$ cat src/rtl/vec_mem_seq_if.sv
// Word-wide data-memory port between the vector load/store sequencer and memory.
interface vec_mem_seq_if #(
  parameter int unsigned WORD_W = 16,
  parameter int unsigned ADDR_W = 16
) ();
  logic [ADDR_W-1:0] mem_addr;
  logic              mem_rd_en;
  logic              mem_wr_en;
  logic [WORD_W-1:0] mem_wdata;
  logic [WORD_W-1:0] mem_rdata;
  logic              mem_rdy;

  modport master (
    output mem_addr, mem_rd_en, mem_wr_en, mem_wdata,
    input  mem_rdata, mem_rdy
  );

  modport slave (
    input  mem_addr, mem_rd_en, mem_wr_en, mem_wdata,
    output mem_rdata, mem_rdy
  );
endinterface

$ cat src/rtl/vec_mem_seq.sv
// Vector load/store sequencer: moves one LANES x WORD_W vector over a word-wide
// memory port, one lane per accepted beat, stalling the pipeline via busy.
module vec_mem_seq #(
  parameter int unsigned LANES  = 16,
  parameter int unsigned WORD_W = 16,
  parameter int unsigned ADDR_W = 16
) (
  input  logic                      clk,
  input  logic                      rst_n,
  input  logic                      start,
  input  logic                      is_store,
  input  logic [ADDR_W-1:0]         base_addr,
  input  logic [LANES*WORD_W-1:0]   st_data,
  output logic                      busy,
  output logic                      done,
  output logic [LANES*WORD_W-1:0]   ld_data,
  vec_mem_seq_if.master             mem
);

  localparam int unsigned VEC_W  = LANES * WORD_W;
  localparam int unsigned LANE_W = (LANES > 1) ? $clog2(LANES) : 1;

  localparam logic [1:0] IDLE = 2'd0;
  localparam logic [1:0] XFER = 2'd1;
  localparam logic [1:0] DONE = 2'd2;

  logic [1:0]        state, state_n;
  logic [LANE_W-1:0] lane, lane_n;
  logic              store_q, store_n;
  logic [ADDR_W-1:0] base_q, base_n;
  logic [VEC_W-1:0]  st_q, st_n;
  logic [VEC_W-1:0]  ld_n;
  logic              busy_n, done_n;
  logic [ADDR_W-1:0] addr_q, addr_n;
  logic              rd_q, rd_n, wr_q, wr_n;
  logic [WORD_W-1:0] wdata_q, wdata_n;

  assign mem.mem_addr  = addr_q;
  assign mem.mem_rd_en = rd_q;
  assign mem.mem_wr_en = wr_q;
  assign mem.mem_wdata = wdata_q;

  // State, lane and output registers; outputs are precomputed from next-state values.
  always_ff @(posedge clk or negedge rst_n) begin
    if (!rst_n) begin
      state   <= IDLE;
      lane    <= '0;
      store_q <= 1'b0;
      base_q  <= '0;
      st_q    <= '0;
      ld_data <= '0;
      busy    <= 1'b0;
      done    <= 1'b0;
      addr_q  <= '0;
      rd_q    <= 1'b0;
      wr_q    <= 1'b0;
      wdata_q <= '0;
    end else begin
      state   <= state_n;
      lane    <= lane_n;
      store_q <= store_n;
      base_q  <= base_n;
      st_q    <= st_n;
      ld_data <= ld_n;
      busy    <= busy_n;
      done    <= done_n;
      addr_q  <= addr_n;
      rd_q    <= rd_n;
      wr_q    <= wr_n;
      wdata_q <= wdata_n;
    end
  end

  // Next-state, lane bookkeeping and next-output logic.
  always_comb begin
    state_n = state;
    lane_n  = lane;
    store_n = store_q;
    base_n  = base_q;
    st_n    = st_q;
    ld_n    = ld_data;
    addr_n  = addr_q;
    wdata_n = wdata_q;

    case (state)
      IDLE: begin
        if (start) begin
          state_n = XFER;
          lane_n  = '0;
          store_n = is_store;
          base_n  = base_addr;
          st_n    = st_data;
          // A load starts from a clean vector so untransferred lanes read 0.
          if (!is_store) ld_n = '0;
        end
      end
      XFER: begin
        if (mem.mem_rdy) begin
          if (!store_q) ld_n[lane*WORD_W +: WORD_W] = mem.mem_rdata;
          lane_n = lane + LANE_W'(1);
          if (lane == LANE_W'(LANES - 1)) state_n = DONE;
        end
      end
      DONE: begin
        state_n = IDLE;
      end
      default: begin
        state_n = IDLE;
      end
    endcase

    busy_n = (state_n != IDLE);
    done_n = (state_n == DONE);
    rd_n   = (state_n == XFER) && !store_n;
    wr_n   = (state_n == XFER) && store_n;
    if (state_n == XFER) begin
      addr_n  = base_n + ADDR_W'(lane_n);
      wdata_n = st_n[lane_n*WORD_W +: WORD_W];
    end
  end

endmodule

$ cat src/flat_wrapper.sv
// flat-port wrapper written by rule: the top's interface ports become plain ports
module vec_mem_seq_flat 
#(
  parameter int unsigned LANES  = 16,
  parameter int unsigned WORD_W = 16,
  parameter int unsigned ADDR_W = 16
)
  (clk, rst_n, start, is_store, base_addr, st_data, busy, done, ld_data, mem_mem_addr, mem_mem_rd_en, mem_mem_wr_en, mem_mem_wdata, mem_mem_rdata, mem_mem_rdy);
  vec_mem_seq_if #(.WORD_W(WORD_W), .ADDR_W(ADDR_W)) mem_i ();
  input  logic clk;
  input  logic rst_n;
  input  logic start;
  input  logic is_store;
  input  logic [ADDR_W-1:0] base_addr;
  input  logic [LANES*WORD_W-1:0] st_data;
  output logic busy;
  output logic done;
  output logic [LANES*WORD_W-1:0] ld_data;
  output wire logic [$bits(mem_i.mem_addr)-1:0] mem_mem_addr;
  output wire logic [$bits(mem_i.mem_rd_en)-1:0] mem_mem_rd_en;
  output wire logic [$bits(mem_i.mem_wr_en)-1:0] mem_mem_wr_en;
  output wire logic [$bits(mem_i.mem_wdata)-1:0] mem_mem_wdata;
  input wire logic [$bits(mem_i.mem_rdata)-1:0] mem_mem_rdata;
  input wire logic [$bits(mem_i.mem_rdy)-1:0] mem_mem_rdy;
  assign mem_mem_addr = mem_i.mem_addr;
  assign mem_mem_rd_en = mem_i.mem_rd_en;
  assign mem_mem_wr_en = mem_i.mem_wr_en;
  assign mem_mem_wdata = mem_i.mem_wdata;
  assign mem_i.mem_rdata = mem_mem_rdata;
  assign mem_i.mem_rdy = mem_mem_rdy;
  vec_mem_seq #(.LANES(LANES), .WORD_W(WORD_W), .ADDR_W(ADDR_W)) u_core (.clk(clk), .rst_n(rst_n), .start(start), .is_store(is_store), .base_addr(base_addr), .st_data(st_data), .busy(busy), .done(done), .ld_data(ld_data), .mem(mem_i));
endmodule
$ cat config.mk
export PLATFORM = ihp-sg13g2
export DESIGN_NAME = vec_mem_seq_flat
export DESIGN_NICKNAME = d
export VERILOG_FILES = /design/src/rtl/vec_mem_seq_if.sv /design/src/rtl/vec_mem_seq.sv /design/src/flat_wrapper.sv
export SDC_FILE = /design/constraint.sdc
export NUM_CORES = 1
export LEC_CHECK = 0
export ABC_AREA = 1
export BUFFER_PORTS_ARGS = -buffer_cell sg13g2_buf_4
export CORE_MARGIN = 20
export CORE_UTILIZATION = 50
export DETAILED_ROUTE_END_ITERATION = 8
export PLACE_DENSITY_LB_ADDON = 0.08
export SYNTH_ARGS = -nofsm -noshare
export SYNTH_HDL_FRONTEND = slang
export SYNTH_SLANG_ARGS = --single-unit
$ cat constraint.sdc
create_clock -name clk -period 1.9 [get_ports clk]
set_clock_uncertainty 0.05 [all_clocks]
set_input_delay 0.19 -clock clk [delete_from_list [all_inputs] [get_ports clk]]
set_output_delay 0.19 -clock clk [all_outputs]
set_load 0.03 [all_outputs]
Yosys cells after proc, flatten, opt, wreduce, memory -nomap -nowiden

Index checks and enable logic that the tools add are counted.

Add/sub/neg operators: 3
Multiply operators: 0
Shift-type cells: 3
Equal/unequal tests: 8
Mux-type cells: 19
Reduce and logical (&&, ||, !) cells: 7
Bitwise gates (word level): 0
Magnitude comparators: 0
Divide/modulo/power cells: 0

Operators by type and width:

| cell                                                                      | count |
|---|---|
| 256-bit 2-to-1 mux                                                        | 6 |
| 256-bit one-hot mux with 2 select lines                                   | 1 |
| 256-bit bitwise mux                                                       | 1 |
| 16-bit by 34-bit variable shift with 256-bit output, first input constant | 1 |
| 16-bit by 34-bit indexed part select with 256-bit output                  | 1 |
| 256-bit by 9-bit indexed part select with 16-bit output                   | 1 |
| 8-bit negation with 34-bit output                                         | 1 |
| 16-bit 2-to-1 mux                                                         | 2 |
| 16-bit by 4-bit adder with 16-bit output                                  | 1 |
| 4-bit 2-to-1 mux                                                          | 2 |
| 2-bit != test, second input constant                                      | 4 |
| 4-bit one-hot mux with 2 select lines                                     | 1 |
| 2-bit 2-to-1 mux                                                          | 3 |
| 5-bit AND reduction                                                       | 1 |
| 4-bit by 1-bit adder with 4-bit output, second input constant             | 1 |
| 2-bit by 1-bit equality test with 1-bit output, second input constant     | 2 |
| 4-bit equality test, second input constant                                | 1 |
| 2-bit one-hot mux with 2 select lines                                     | 1 |
| 2-bit nonzero test                                                        | 2 |
| 2-bit equality test, second input constant                                | 1 |
| 1-bit logical AND                                                         | 2 |
| 2-bit zero test                                                           | 1 |
| 1-bit 2-to-1 mux                                                          | 2 |
| 1-bit zero test                                                           | 1 |

Logic and storage cells: 52
RAM bits: 0
Register bits: 571
Output and inout bits: 292
Latch bits: 0
ROM bits: 0
Input bits: 293
Memories: 0

Longest topological paths before layout

Gate-level depths: netlist of run 1.

Word-level depth: 6
Gate-level depth with buffers: 25

Worst setup path before layout of run 1

No wires, ideal clock.

Path type: reg2reg
Start: reg, netlist name u_core.done
End: reg u_core.addr_q[15] (netlist: u_core.mem.mem_addr[15])
Stages on the path, launching flop included: 26
Clock period less this slack: 2.147 ns
Setup time: 0.117 ns
Data required time: 1.733 ns
Arrival time: 1.979 ns
Setup slack: -0.247 ns
Buffers on the path: 5
Cell sequence: dfrbpq_1 -> buf_8 -> inv_4 -> nand2_2 -> buf_8 -> nor2_2 -> nor2_2 -> nand2_1 -> nand2_2 -> buf_8 -> inv_4 -> nor2_2 -> a21oi_2 -> nand2_2 -> nand3_1 -> nand2_2 -> nand4_1 -> buf_4 -> nor3_2 -> nand4_1 -> buf_4 -> nor3_2 -> nand2_2 -> nand2_2 -> nand3_1 -> nand2_2

RTL lines:

| what                 | RTL line          | source |
|---|---|---|
| to (signal assigned) | vec_mem_seq.sv:67 | `addr_q <= addr_n;` |
| to (decl)            | vec_mem_seq.sv:34 | `logic [ADDR_W-1:0] addr_q, addr_n;` |

==> results of run 1 <==
[routing by layer]
layer / track usage, % / share of wire [%]
Metal2: 33.86 / 50
Metal3: 22.96 / 45
Metal4: 0.5429 / 4.8
Metal5: 0 / 0.18
[repair_timing]
| item | CTS | global route |
|---|---|---|
| endpoints found under the hold margin | 154 | 7 |
| hold buffers | 122 | 7 |
| resized for setup | 48 | 48 |
| setup endpoints to repair | 105 | 110 |
| pin swaps | 34 | 56 |
| setup buffers | 39 | 23 |
[critical path, cell delays in order (launching register included)]
cell,delay [ns]
dfrbpq_2,0.21
nor2_2,0.08
nand2_2,0.12
nand2b_1,0.08
o21ai_1,0.10
nor2_2,0.10
a21oi_2,0.08
nand2_2,0.04
nand3_1,0.09
nand2_2,0.05
nand4_1,0.13
nor3_2,0.11
nand4_1,0.20
nor3_2,0.22
buf_1,0.13
nor3_2,0.04
nand2b_1,0.08
[worst paths after layout]
kind,to,slack (ns),cells after the start
setup / recovery,u_core.mem.mem_addr[13]$_DFFE_PN0P_,-0.16,16
min in group asynchronous,u_core.st_q[21]$_DFF_PN0_,0.19,2
hold reg to reg,u_core.ld_data[119]$_DFFE_PN0P_,0.24,2
setup reg to reg,u_core.mem.mem_addr[13]$_DFFE_PN0P_,-0.16,16
hold / removal,u_core.st_q[214]$_DFF_PN0_,0.03,3
max in group asynchronous,u_core.ld_data[160]$_DFFE_PN0P_,0.88,5
[cell usage in the layout (no fill, tap or decap), drive strengths merged]
cell / instances
nor2: 60
inv: 522
a22oi: 1
mux2: 3
dfrbpq: 570
xor2: 1
xnor2: 9
nand3: 125
buf: 1440
nor2b: 3
nor3: 10
nand4: 194
nand2b: 273
a21o: 18
a21oi: 171
dlygate4sd3: 129
o21ai: 660
nand2: 101
[cells in the mapped netlist (all sizes together)]
cell	count	area share, %
inv	522	6.0
nand2b	273	5.2
a21o	18	0.48
xor2	1	0.030
o21ai	660	12
nor2	60	0.98
nand3	125	2.4
buf	266	4.4
nor2b	3	0.057
nand4	194	4.4
dfrbpq	570	58
nand2	101	1.6
xnor2	9	0.27
a22oi	1	0.023
mux2	3	0.11
nor3	10	0.22
a21oi	171	3.3
[registers in the layout (all words and copies together), names as in the netlist]
name                  count
u_core.base_q            16
u_core.st_q             256
u_core.mem.mem_addr      16
u_core.state              1
u_core.mem.mem_rd_en      1
u_core.done               1
u_core.lane               4
u_core.ld_data          256
u_core.mem.mem_wdata     16
u_core.busy               1
u_core.mem.mem_wr_en      1
u_core.store_q            1
[power by group through the flow]
stage,clock [mW],combinational (mW),sequential [mW]
floorplan,0,8.16,25.2
global placement,0,17.4,24.1
detailed placement,0,17.8,24.1
CTS,11.2,18.4,24.1
global route,11.6,20.3,24.3
finish,11.1,18.7,24.1
[kinds of logic after synthesis]
group                  Yosys count
AO/OA/AOI/OAI                  850
XOR/XNOR                        10
buffers and inverters          788
flip-flops                     570
multiplexers                     3
AND/OR/NAND/NOR                766
[through the flow]
stage | hold slack [ns] | utilization [%] | std cells | instance area (um^2)
after floorplan | 0.2370 | - | 2987 | 47990
after global placement | 0.2314 | 63.65 | 4001 | 60330
after detailed placement | 0.2384 | 63.66 | 4003 | 60350
after CTS | 0.0001871 | 70.94 | 4261 | 67250
after global routing | -0.006007 | 71.41 | 4290 | 67700
final | 0.03351 | 71.41 | 4290 | 67700
[layout make-up]
cell class	instances	area share (%)
timing repair buffer	1471	25.53
sequential	570	41.26
multi-input combinational	1629	22.41
inverter	522	4.237
clock buffer	98	6.567
==> impl_summary.log, run 1 <==
[metrics] effective utilization at floorplan: roughly 50%
[metrics] pin count of the biggest net entering global routing: 17
[metrics] final worst path period need: 2.063 ns
[metrics] Metal2 routed wirelength after detailed routing: 67,990 um
[metrics] post-synthesis net count: 3,280
[metrics] mux share of post-synthesis cell area: 0.1134%
[metrics] violations in the final reports: max-fanout violations, negative setup slack
[metrics] max-fanout violation count: 1
[metrics] xor/xnor share of the synthesized area: 0.3025%
[metrics] Sequential Area: around 0.028 mm^2
[metrics] Crit Path Class: reg2reg
[metrics] Worst Setup Slack, final: -0.1626 ns
[metrics] crit path from: u_core.done$_DFF_PN0_
[metrics] kind of launch point of the worst setup path: flip-flop
[metrics] portion of total power attributed to combinational logic: 34.7%
[metrics] Sw Share: 29.69%
[metrics] routed len/inst: about 32 um
[metrics] Metal4 wire len: 6620 um
[metrics] part of the total power dissipated in sequential elements: 44.6%
[metrics] fill cell count: roughly 4,200
[metrics] leakage power total: 2313 nW
[metrics] sum of overflow across all layers after global routing: 0
[metrics] average cell area after synthesis: roughly 16 um^2
[metrics] arrival time at the worst endpoint: 2.22 ns
[metrics] launching point of the worst reg2reg path: u_core.done$_DFF_PN0_
[metrics] number of ports placed on the die boundary: 585
[metrics] RSZ-0062 raised after global routing: yes
[metrics] initial antenna violation count: 0
[metrics] wire length after detailed routing: 136,900 um
[metrics] layout cell share with drive strength beyond 1: 21.45%
[metrics] Final GP Congestion: around 0.60
[metrics] sum of Metal3 wire segment lengths after detailed routing: 62,060 um
[metrics] input/output buffers: a little under 600
[metrics] status: finished with violations
[metrics] total half-perimeter wirelength after legalization and detailed placement: 108,400 um
[metrics] worst slew margin relative to its limit: just over 80%
[metrics] Power, Total: 53.96 mW
[metrics] H-tree lvl count: 4
[metrics] number of DRC markers after the initial detailed-route iteration: 1,643
[metrics] Worst EP required: around 2 ns
[metrics] count of endpoints failing hold in the final timing report: 0
[metrics] Netlist Area Pre-Place: 0.04799 mm^2
[metrics] wire length of the first global-routing pass: 197,300 um
[metrics] Yosys warnings: 1
[metrics] library cell used as clock root buffer: buf_16
[metrics] fin. max-slew vios: 0
[metrics] Tightest Pin Transition: 0.4389 ns
[metrics] clock group share of total power: 20.7%
[metrics] multi-input combinational cell area: 0.01517 mm^2
[metrics] final period utilization: 108.6%
[metrics] vias in the first global route: roughly 26,000
[metrics] Clock Pin Slew Worst Setup and Hold Paths: 0.02 ns
[metrics] total iterations of the first detailed-routing run: 5
[metrics] tap cells: 0
[metrics] post-synthesis cell type count: 26
[metrics] critical path peak fanout: 8
[metrics] overall die area: 0.1224 mm^2
[metrics] vertical extent of the die: 349.8 um
[metrics] post-detailed-route via-to-cell ratio: 6.093
[metrics] vias: 26,140
[metrics] Placement Rows: 81
[metrics] all-layer global routing usage: roughly 14%
[metrics] antenna violation net count after detailed routing: 0
[metrics] # diodes: 0
[metrics] total CTS buffers: 89
[metrics] Area Growth Syn to Fin: 41.06%
[metrics] highest achievable clock rate: 0.4848 GHz
[metrics] worst-case setup slack after placement: -0.2172 ns
[metrics] capturing element type of the critical path: flip-flop
[metrics] cell internal power dissipation: 37.94 mW
[metrics] reported max-cap violation count: 0
[metrics] hold crit path type: in2reg
[metrics] Final Setup Violations: 20
[metrics] startpoint of the tightest hold check path: st_data[214]
[metrics] Clock Latency Late Sink: 0.34 ns
[metrics] width of the die: 349.8 um
[metrics] final-stage net count: 4,576
[metrics] drt drc: 0
[metrics] net switching power figure: 16.02 mW
[metrics] P per Cell Area: 797.1 mW/mm^2
[metrics] number of synthesized register bits: 570
[metrics] number of cells produced by synthesis: 2,987
[metrics] placeable core region: 0.09479 mm^2
[metrics] sum of negative setup slack: -1.231 ns
[metrics] sequential area share after synthesis: 58.19%
[metrics] share of the synthesized area in compound gates (AO/OA/AOI/OAI): 16.23%
[metrics] Max rail drop VDD: 18,780 uV
[metrics] combinational family with the most area after synthesis: compound AO/OA/AOI/OAI gates
[metrics] Max Buffers Root-to-Sink: 3
[metrics] Num Clock Sinks: 570
[metrics] TritonCTS clock tree: done
[metrics] share of synthesized cell area in and, or, nand and nor gates: 14.82%
Note: power is estimated with default switching activity, not from simulation.
==> inputs of run 2 (changes only) <==
PLACE_DENSITY = 0.8   (was unset)
PLACE_DENSITY_LB_ADDON = unset   (was 0.08)
==> run 2 against run 1 <==
Compared with the run above: the flow still finishes with violations (max-fanout violations, negative setup slack); maximum frequency decreased by 6.7%; clock power about the same; design area decreased by 0.24%; critical path type unchanged; critical endpoint is now u_core.mem.mem_addr[2]$_DFFE_PN0P_; largest cell class unchanged; largest power group unchanged.
==> impl_summary.log, run 2 (same netlist as run 1, synthesis figures left out) <==
[metrics] Clock Latency Late Sink: 0.35 ns (about the same)
[metrics] Metal2 routed wirelength after detailed routing: 68,390 um (+0.58%)
[metrics] layout cell share with drive strength beyond 1: 22.15% (+0.70 points)
[metrics] P per Cell Area: 805.9 mW/mm^2 (+1.1%)
[metrics] vias in the first global route: 25,870 (-0.40%)
[metrics] Final Setup Violations: 22 (+10%)
[metrics] R2R Path End: u_core.mem.mem_addr[2]$_DFFE_PN0P_
[metrics] tap cells: 0 (unchanged)
[metrics] final period utilization: 116.3% (+7.8 points)
[metrics] worst slew margin relative to its limit: 81.92% (-0.57 points)
[metrics] leakage power total: 2396 nW (+3.6%)
[metrics] total CTS buffers: 89 (unchanged)
[metrics] Power, Total: 54.42 mW (+0.86%)
[metrics] Metal4 wire len: 13,030 um (+97%)
[metrics] pin count of the biggest net entering global routing: 17 (unchanged)
[metrics] kind of launch point of the worst setup path: flip-flop
[metrics] status: finished with violations
[metrics] count of endpoints failing hold in the final timing report: 0 (unchanged)
[metrics] Max rail drop VDD: 16,890 uV (-10%)
[metrics] library cell used as clock root buffer: buf_16
[metrics] vias: 27,380 (+4.7%)
[metrics] routed len/inst: 34.93 um (+9.5%)
[metrics] placeable core region: 0.09479 mm^2 (unchanged)
[metrics] initial antenna violation count: 0 (unchanged)
[metrics] wire length after detailed routing: 149,100 um (+8.9%)
[metrics] worst-case setup slack after placement: -0.2377 ns (-0.02045 ns)
[metrics] wire length of the first global-routing pass: 207,100 um (+5.0%)
[metrics] Max Buffers Root-to-Sink: 3 (unchanged)
[metrics] startpoint of the tightest hold check path: st_data[68]
[metrics] Clock Pin Slew Worst Setup and Hold Paths: 0.03 ns (about the same)
[metrics] sum of Metal3 wire segment lengths after detailed routing: 67,090 um (+8.1%)
[metrics] Tightest Pin Transition: 0.4533 ns (+0.01439 ns)
[metrics] Placement Rows: 81 (unchanged)
[metrics] number of DRC markers after the initial detailed-route iteration: 2,244 (+37%)
[metrics] final-stage net count: 4,553 (-0.50%)
[metrics] drt drc: 0 (unchanged)
[metrics] Area Growth Syn to Fin: 40.72%
[metrics] effective utilization at floorplan: 50.62% (unchanged)
[metrics] sum of overflow across all layers after global routing: 0 (unchanged)
[metrics] WHS Endpoint: u_core.st_q[68]$_DFF_PN0_
[metrics] hold crit path type: in2reg
[metrics] r2r worst-path depth: 22 (+6)
[metrics] commonest non-fill, non-tap cells in the layout: o21ai_1, buf_4, dfrbpq_1
[metrics] RSZ-0062 raised after global routing: yes
[metrics] highest achievable clock rate: 0.4524 GHz (-6.7%)
[metrics] overall die area: 0.1224 mm^2 (unchanged)
[metrics] # diodes: 0 (unchanged)
[metrics] capturing element type of the critical path: flip-flop
[metrics] most common library cell in the layout ignoring fill and taps: o21ai_1
[metrics] all-layer global routing usage: 15.00% (+0.94 points)
[metrics] Worst EP required: 2.08 ns (+0.02 ns)
[metrics] reported max-cap violation count: 0 (unchanged)
[metrics] H-tree lvl count: 4 (unchanged)
[metrics] launching point of the worst reg2reg path: u_core.done$_DFF_PN0_
[metrics] max-fanout violation count: 1 (unchanged)
[metrics] input/output buffers: 584 (unchanged)
[metrics] TritonCTS clock tree: done
[metrics] Final GP Congestion: 0.6147 (+1.7%)
[metrics] Num Clock Sinks: 570 (unchanged)
[metrics] sum of negative setup slack: -2.877 ns (-1.645 ns)
[metrics] number of ports placed on the die boundary: 585 (unchanged)
[metrics] total iterations of the first detailed-routing run: 5 (unchanged)
[metrics] total half-perimeter wirelength after legalization and detailed placement: 110,800 um (+2.2%)
[metrics] arrival time at the worst endpoint: 2.39 ns (+0.17 ns)
[metrics] hold slack final: 0.04121 ns (+0.007705 ns)
[metrics] Crit Path Class: reg2reg
[metrics] critical path peak fanout: 8 (unchanged)
[metrics] vertical extent of the die: 349.8 um (unchanged)
[metrics] r2r setup slk: -0.31 ns (-0.15 ns)
[metrics] violations in the final reports: max-fanout violations, negative setup slack
[metrics] fin. max-slew vios: 0 (unchanged)
[metrics] width of the die: 349.8 um (unchanged)
[metrics] utilization after layout: 71.24% (-0.17 points)
[metrics] final worst path period need: 2.210 ns (+0.1476 ns)
[metrics] post-detailed-route via-to-cell ratio: 6.416 (+5.3%)
[metrics] Worst Setup Slack, final: -0.3103 ns (-0.1476 ns)
[metrics] depth of the worst hold-timing path: 3 (unchanged)
[metrics] antenna violation net count after detailed routing: 0 (unchanged)
[metrics] top flop regs: u_core.ld_data (256), u_core.st_q (256)
run 2: cell count changes in the layout (fill, tap and decap cells not counted), sizes merged:
cell / before / now
buf: 1440 / 1418
dlygate4sd3: 129 / 128
run 2: report_power, final:
group / internal (mW) / switching, mW
logic: 7.73 / 11.4
clock network: 7.48 / 3.72
registers: 22.7 / 1.40
run 2: routing by layer:
metal   part of all wire, %  track usage, %  up-vias
Metal1                    -               -    12820
Metal2                   46           34.98    12910
Metal3                   45           24.54     1601
Metal4                  8.7           1.528       52
Metal5                 0.38         0.09195        -
run 2: repair_timing:
action | in CTS | in global routing
gates resized for setup | 49 | 95
setup buffers | 16 | 19
hold buffers | 91 | 37
pin swaps | 22 | 33
gates cloned | 0 | 0
endpoints found under the hold margin | 123 | 37
setup endpoints to repair | 32 | 227
run 2: how the worst max path moves through the flow:
stage	start	endpoint	slack, ns	cells after the start
global placement	start	u_core.mem.mem_wdata[6]$_DFFE_PN0P_	-0.10	15
global route	u_core.done$_DFF_PN0_	u_core.mem.mem_addr[15]$_DFFE_PN0P_	-0.46	19
CTS	u_core.state[0]$_DFF_PN0_	u_core.mem.mem_addr[15]$_DFFE_PN0P_	-0.17	20
detailed placement	start	u_core.mem.mem_wdata[9]$_DFFE_PN0P_	-0.24	18
floorplan	u_core.done$_DFF_PN0_	u_core.mem.mem_addr[15]$_DFFE_PN0P_	-0.19	24
finish	u_core.done$_DFF_PN0_	u_core.mem.mem_addr[2]$_DFFE_PN0P_	-0.31	22
run 2: metrics by stage:
step           cell area (um^2)  std cells
3_5_place_dp              60230       4006
4_1_cts                   66460       4211
3_3_place_gp              60190       4000
2_1_floorplan             47990       2987
5_1_grt                   67530       4267
6_report                  67530       4267
run 2: critical path, stage by stage, from the launching register on:
cell      delay [ns]
dfrbpq_2        0.21
nor2_2          0.09
nand2_2         0.09
buf_8           0.11
o21ai_1         0.13
nand3_1         0.15
a21oi_2         0.11
buf_1           0.08
buf_1           0.07
buf_1           0.08
buf_1           0.08
buf_1           0.07
buf_1           0.06
buf_1           0.06
buf_1           0.07
buf_1           0.07
buf_1           0.06
buf_1           0.07
buf_1           0.06
buf_1           0.06
buf_1           0.07
xnor2_1         0.10
a21oi_1         0.08
run 2: cell type report:
type                    instances  area, um^2
clock buffers                  98        4445
fillers                      3839       27260
inverters                     522        2867
multi-input cells            1629       15180
flip-flops and latches        570       27930
repair buffers               1448       17110
==> inputs of run 3 (changes only) <==
BUFFER_PORTS_ARGS = unset   (was -buffer_cell sg13g2_buf_4)
CAP_MARGIN = 10   (was unset)
DONT_BUFFER_PORTS = 1   (was unset)
PLACE_DENSITY = 0.73   (was 0.8)
==> run 3 against run 2 <==
Compared with the run above: the run ends with negative hold slack, max-fanout violations, negative setup slack unresolved; non-clock buffer count shrank 558; setup slack gained 0.15 ns; global-route usage shrank 0.83 points; wire length shrank 4.5%; critical path depth shrank 3; maximum frequency grew 7.3%; cell count shrank 13%; first-iteration DRC count grew 15%; sequential cell count is the same; die area is the same; design area shrank 8.8%; critical endpoint is now u_core.mem.mem_addr[13]$_DFFE_PN0P_; largest cell class unchanged.
==> impl_summary.log, run 3 (same netlist as run 1, synthesis figures left out) <==
[metrics] leakage power total: 2659 nW (+11%)
[metrics] all-layer global routing usage: 14.16% (-0.83 points)
[metrics] antenna violation net count after detailed routing: 0 (unchanged)
[metrics] hold crit path type: in2async
[metrics] post-route cell area: 0.06162 mm^2 (-8.8%)
[metrics] max-fanout violation count: 2 (+1)
[metrics] worst-case setup slack after placement: -0.2799 ns (-0.04220 ns)
[metrics] routed len/inst: 38.38 um (+9.9%)
[metrics] Max Buffers Root-to-Sink: 3 (unchanged)
[metrics] vias in the first global route: 24,430 (-5.6%)
[metrics] Worst Setup Slack, final: -0.1603 ns (+0.1500 ns)
[metrics] sum of overflow across all layers after global routing: 0 (unchanged)
[metrics] sum of negative setup slack: -1.100 ns (+1.777 ns)
[metrics] number of ports placed on the die boundary: 585 (unchanged)
[metrics] vertical extent of the die: 349.8 um (unchanged)
[metrics] effective utilization at floorplan: 50.62% (unchanged)
[metrics] commonest non-fill, non-tap cells in the layout: o21ai_1, dfrbpq_1, inv_1
[metrics] Clock Latency Late Sink: 0.34 ns (about the same)
[metrics] input/output buffers: 0 (-100%)
[metrics] highest achievable clock rate: 0.4854 GHz (+7.3%)
[metrics] utilization after layout: 65.00% (-6.2 points)
[metrics] Placement Rows: 81 (unchanged)
[metrics] P per Cell Area: 878.1 mW/mm^2 (+9.0%)
[metrics] initial antenna violation count: 0 (unchanged)
[metrics] layout cell share with drive strength beyond 1: 11.22% (-11 points)
[metrics] r2r setup slk: -0.16 ns (+0.15 ns)
[metrics] number of DRC markers after the initial detailed-route iteration: 2,581 (+15%)
[metrics] Final GP Congestion: 0.5994 (-2.5%)
[metrics] final period utilization: 108.4% (-7.9 points)
[metrics] wire length after detailed routing: 142,300 um (-4.5%)
[metrics] top flop regs: u_core.ld_data (256), u_core.st_q (256)
[metrics] TritonCTS clock tree: done
[metrics] wire length of the first global-routing pass: 197,100 um (-4.9%)
[metrics] width of the die: 349.8 um (unchanged)
[metrics] Area Growth Syn to Fin: 28.40%
[metrics] H-tree lvl count: 4 (unchanged)
[metrics] vias: 25,870 (-5.5%)
[metrics] Power, Total: 54.11 mW (-0.59%)
[metrics] Num Clock Sinks: 570 (unchanged)
[metrics] worst slew margin relative to its limit: 53.92% (-28 points)
[metrics] drt drc: 0 (unchanged)
[metrics] overall die area: 0.1224 mm^2 (unchanged)
[metrics] final-stage net count: 3,995 (-12%)
[metrics] total iterations of the first detailed-routing run: 5 (unchanged)
[metrics] RSZ-0062 raised after global routing: yes
[metrics] pin count of the biggest net entering global routing: 571 (+554)
[metrics] total CTS buffers: 89 (unchanged)
[metrics] Cell Area, Placed: 0.05143 mm^2 (-15%)
[metrics] violations in the final reports: negative hold slack, max-fanout violations, negative setup slack
[metrics] kind of launch point of the worst setup path: flip-flop
[metrics] Final Setup Violations: 20 (-9.1%)
[metrics] final worst path period need: 2.060 ns (-0.1500 ns)
[metrics] critical path peak fanout: 4 (-4)
[metrics] reported max-cap violation count: 0 (unchanged)
[metrics] tap cells: 0 (unchanged)
[metrics] Clock Pin Slew Worst Setup and Hold Paths: 0.02 ns (about the same)
[metrics] arrival time at the worst endpoint: 2.23 ns (-0.16 ns)
[metrics] fin. max-slew vios: 0 (unchanged)
[metrics] hold slack final: -0.06816 ns (-0.1094 ns)
[metrics] post-detailed-route via-to-cell ratio: 6.974 (+8.7%)
[metrics] status: finished with violations
[metrics] Worst EP required: 2.07 ns (about the same)
[metrics] total half-perimeter wirelength after legalization and detailed placement: 99,940 um (-9.8%)
[metrics] # diodes: 0 (unchanged)
[metrics] Tightest Pin Transition: 1.155 ns (+0.7022 ns)
[metrics] Crit Path Class: reg2reg
[metrics] Max rail drop VDD: 18,660 uV (+11%)
[metrics] most common library cell in the layout ignoring fill and taps: o21ai_1
[metrics] count of endpoints failing hold in the final timing report: 45 (+45)
[metrics] library cell used as clock root buffer: buf_16
[metrics] placeable core region: 0.09479 mm^2 (unchanged)
[metrics] capturing element type of the critical path: flip-flop
==> run 3: metrics by stage <==
stage / hold WS, ns / std cells
finish: -0.06816 / 3709
detailed placement: 0.2529 / 3338
global placement: 0.2498 / 3337
global route: -0.01914 / 3709
floorplan: 0.2370 / 2987
CTS: 0.0004826 / 3680
==> run 3: critical path, stage by stage, from the launching register on <==
cell and delay (ns):
dfrbpq_2 0.19, buf_8 0.08, inv_4 0.03, nand2_2 0.05, nor2_2 0.10, buf_2 0.11
inv_2 0.03, nor2_2 0.05, a22oi_1 0.17, nand2_2 0.07, nand3_1 0.10, nand2_2 0.05
nand4_1 0.14, nor3_2 0.11, nand4_1 0.11, buf_4 0.11, nor3_2 0.15, buf_1 0.12
nor3_2 0.04, nand2b_1 0.08
==> run 3: worst paths after layout <==
check | startpoint | end | depth (start not counted)
max | u_core.done$_DFF_PN0_ | u_core.mem.mem_addr[13]$_DFFE_PN0P_ | 19
min | rst_n | u_core.st_q[101]$_DFF_PN0_ | 0
max reg2reg | u_core.done$_DFF_PN0_ | u_core.mem.mem_addr[13]$_DFFE_PN0P_ | 19
min reg2reg | u_core.st_q[197]$_DFF_PN0_ | u_core.st_q[197]$_DFF_PN0_ | 3
max in group asynchronous | rst_n | u_core.ld_data[208]$_DFFE_PN0P_ | 1
min in group clk | st_data[131] | u_core.st_q[131]$_DFF_PN0_ | 3
==> run 3: layout make-up <==
class	instances	area, um^2
Fill cell	4169	33180
Sequential cell	570	27930
Multi-Input combinational cell	1629	15320
Timing Repair Buffer	890	11050
Clock buffer	98	4445
Inverter	522	2879
==> run 3: where the power goes <==
part	internal, mW	switching, mW
registers	22.7	3.49
logic	7.16	9.48
clock network	7.48	3.78
==> run 3: routing by layer <==
metal,wire (um),vias up,GRT usage (%)
Metal3,60540,1824,21.67
Metal1,-,11690,-
Metal2,64910,12300,33.79
Metal4,16310,55,2.631
Metal5,577,-,0.03344
==> run 3: timing repair <==
action	4_1_cts	5_1_grt
endpoints found under the setup margin	82	481
hold endpoints to repair	269	6
setup buffers	9	28
gates resized for setup	70	177
hold buffers	236	4
pin swaps	28	90
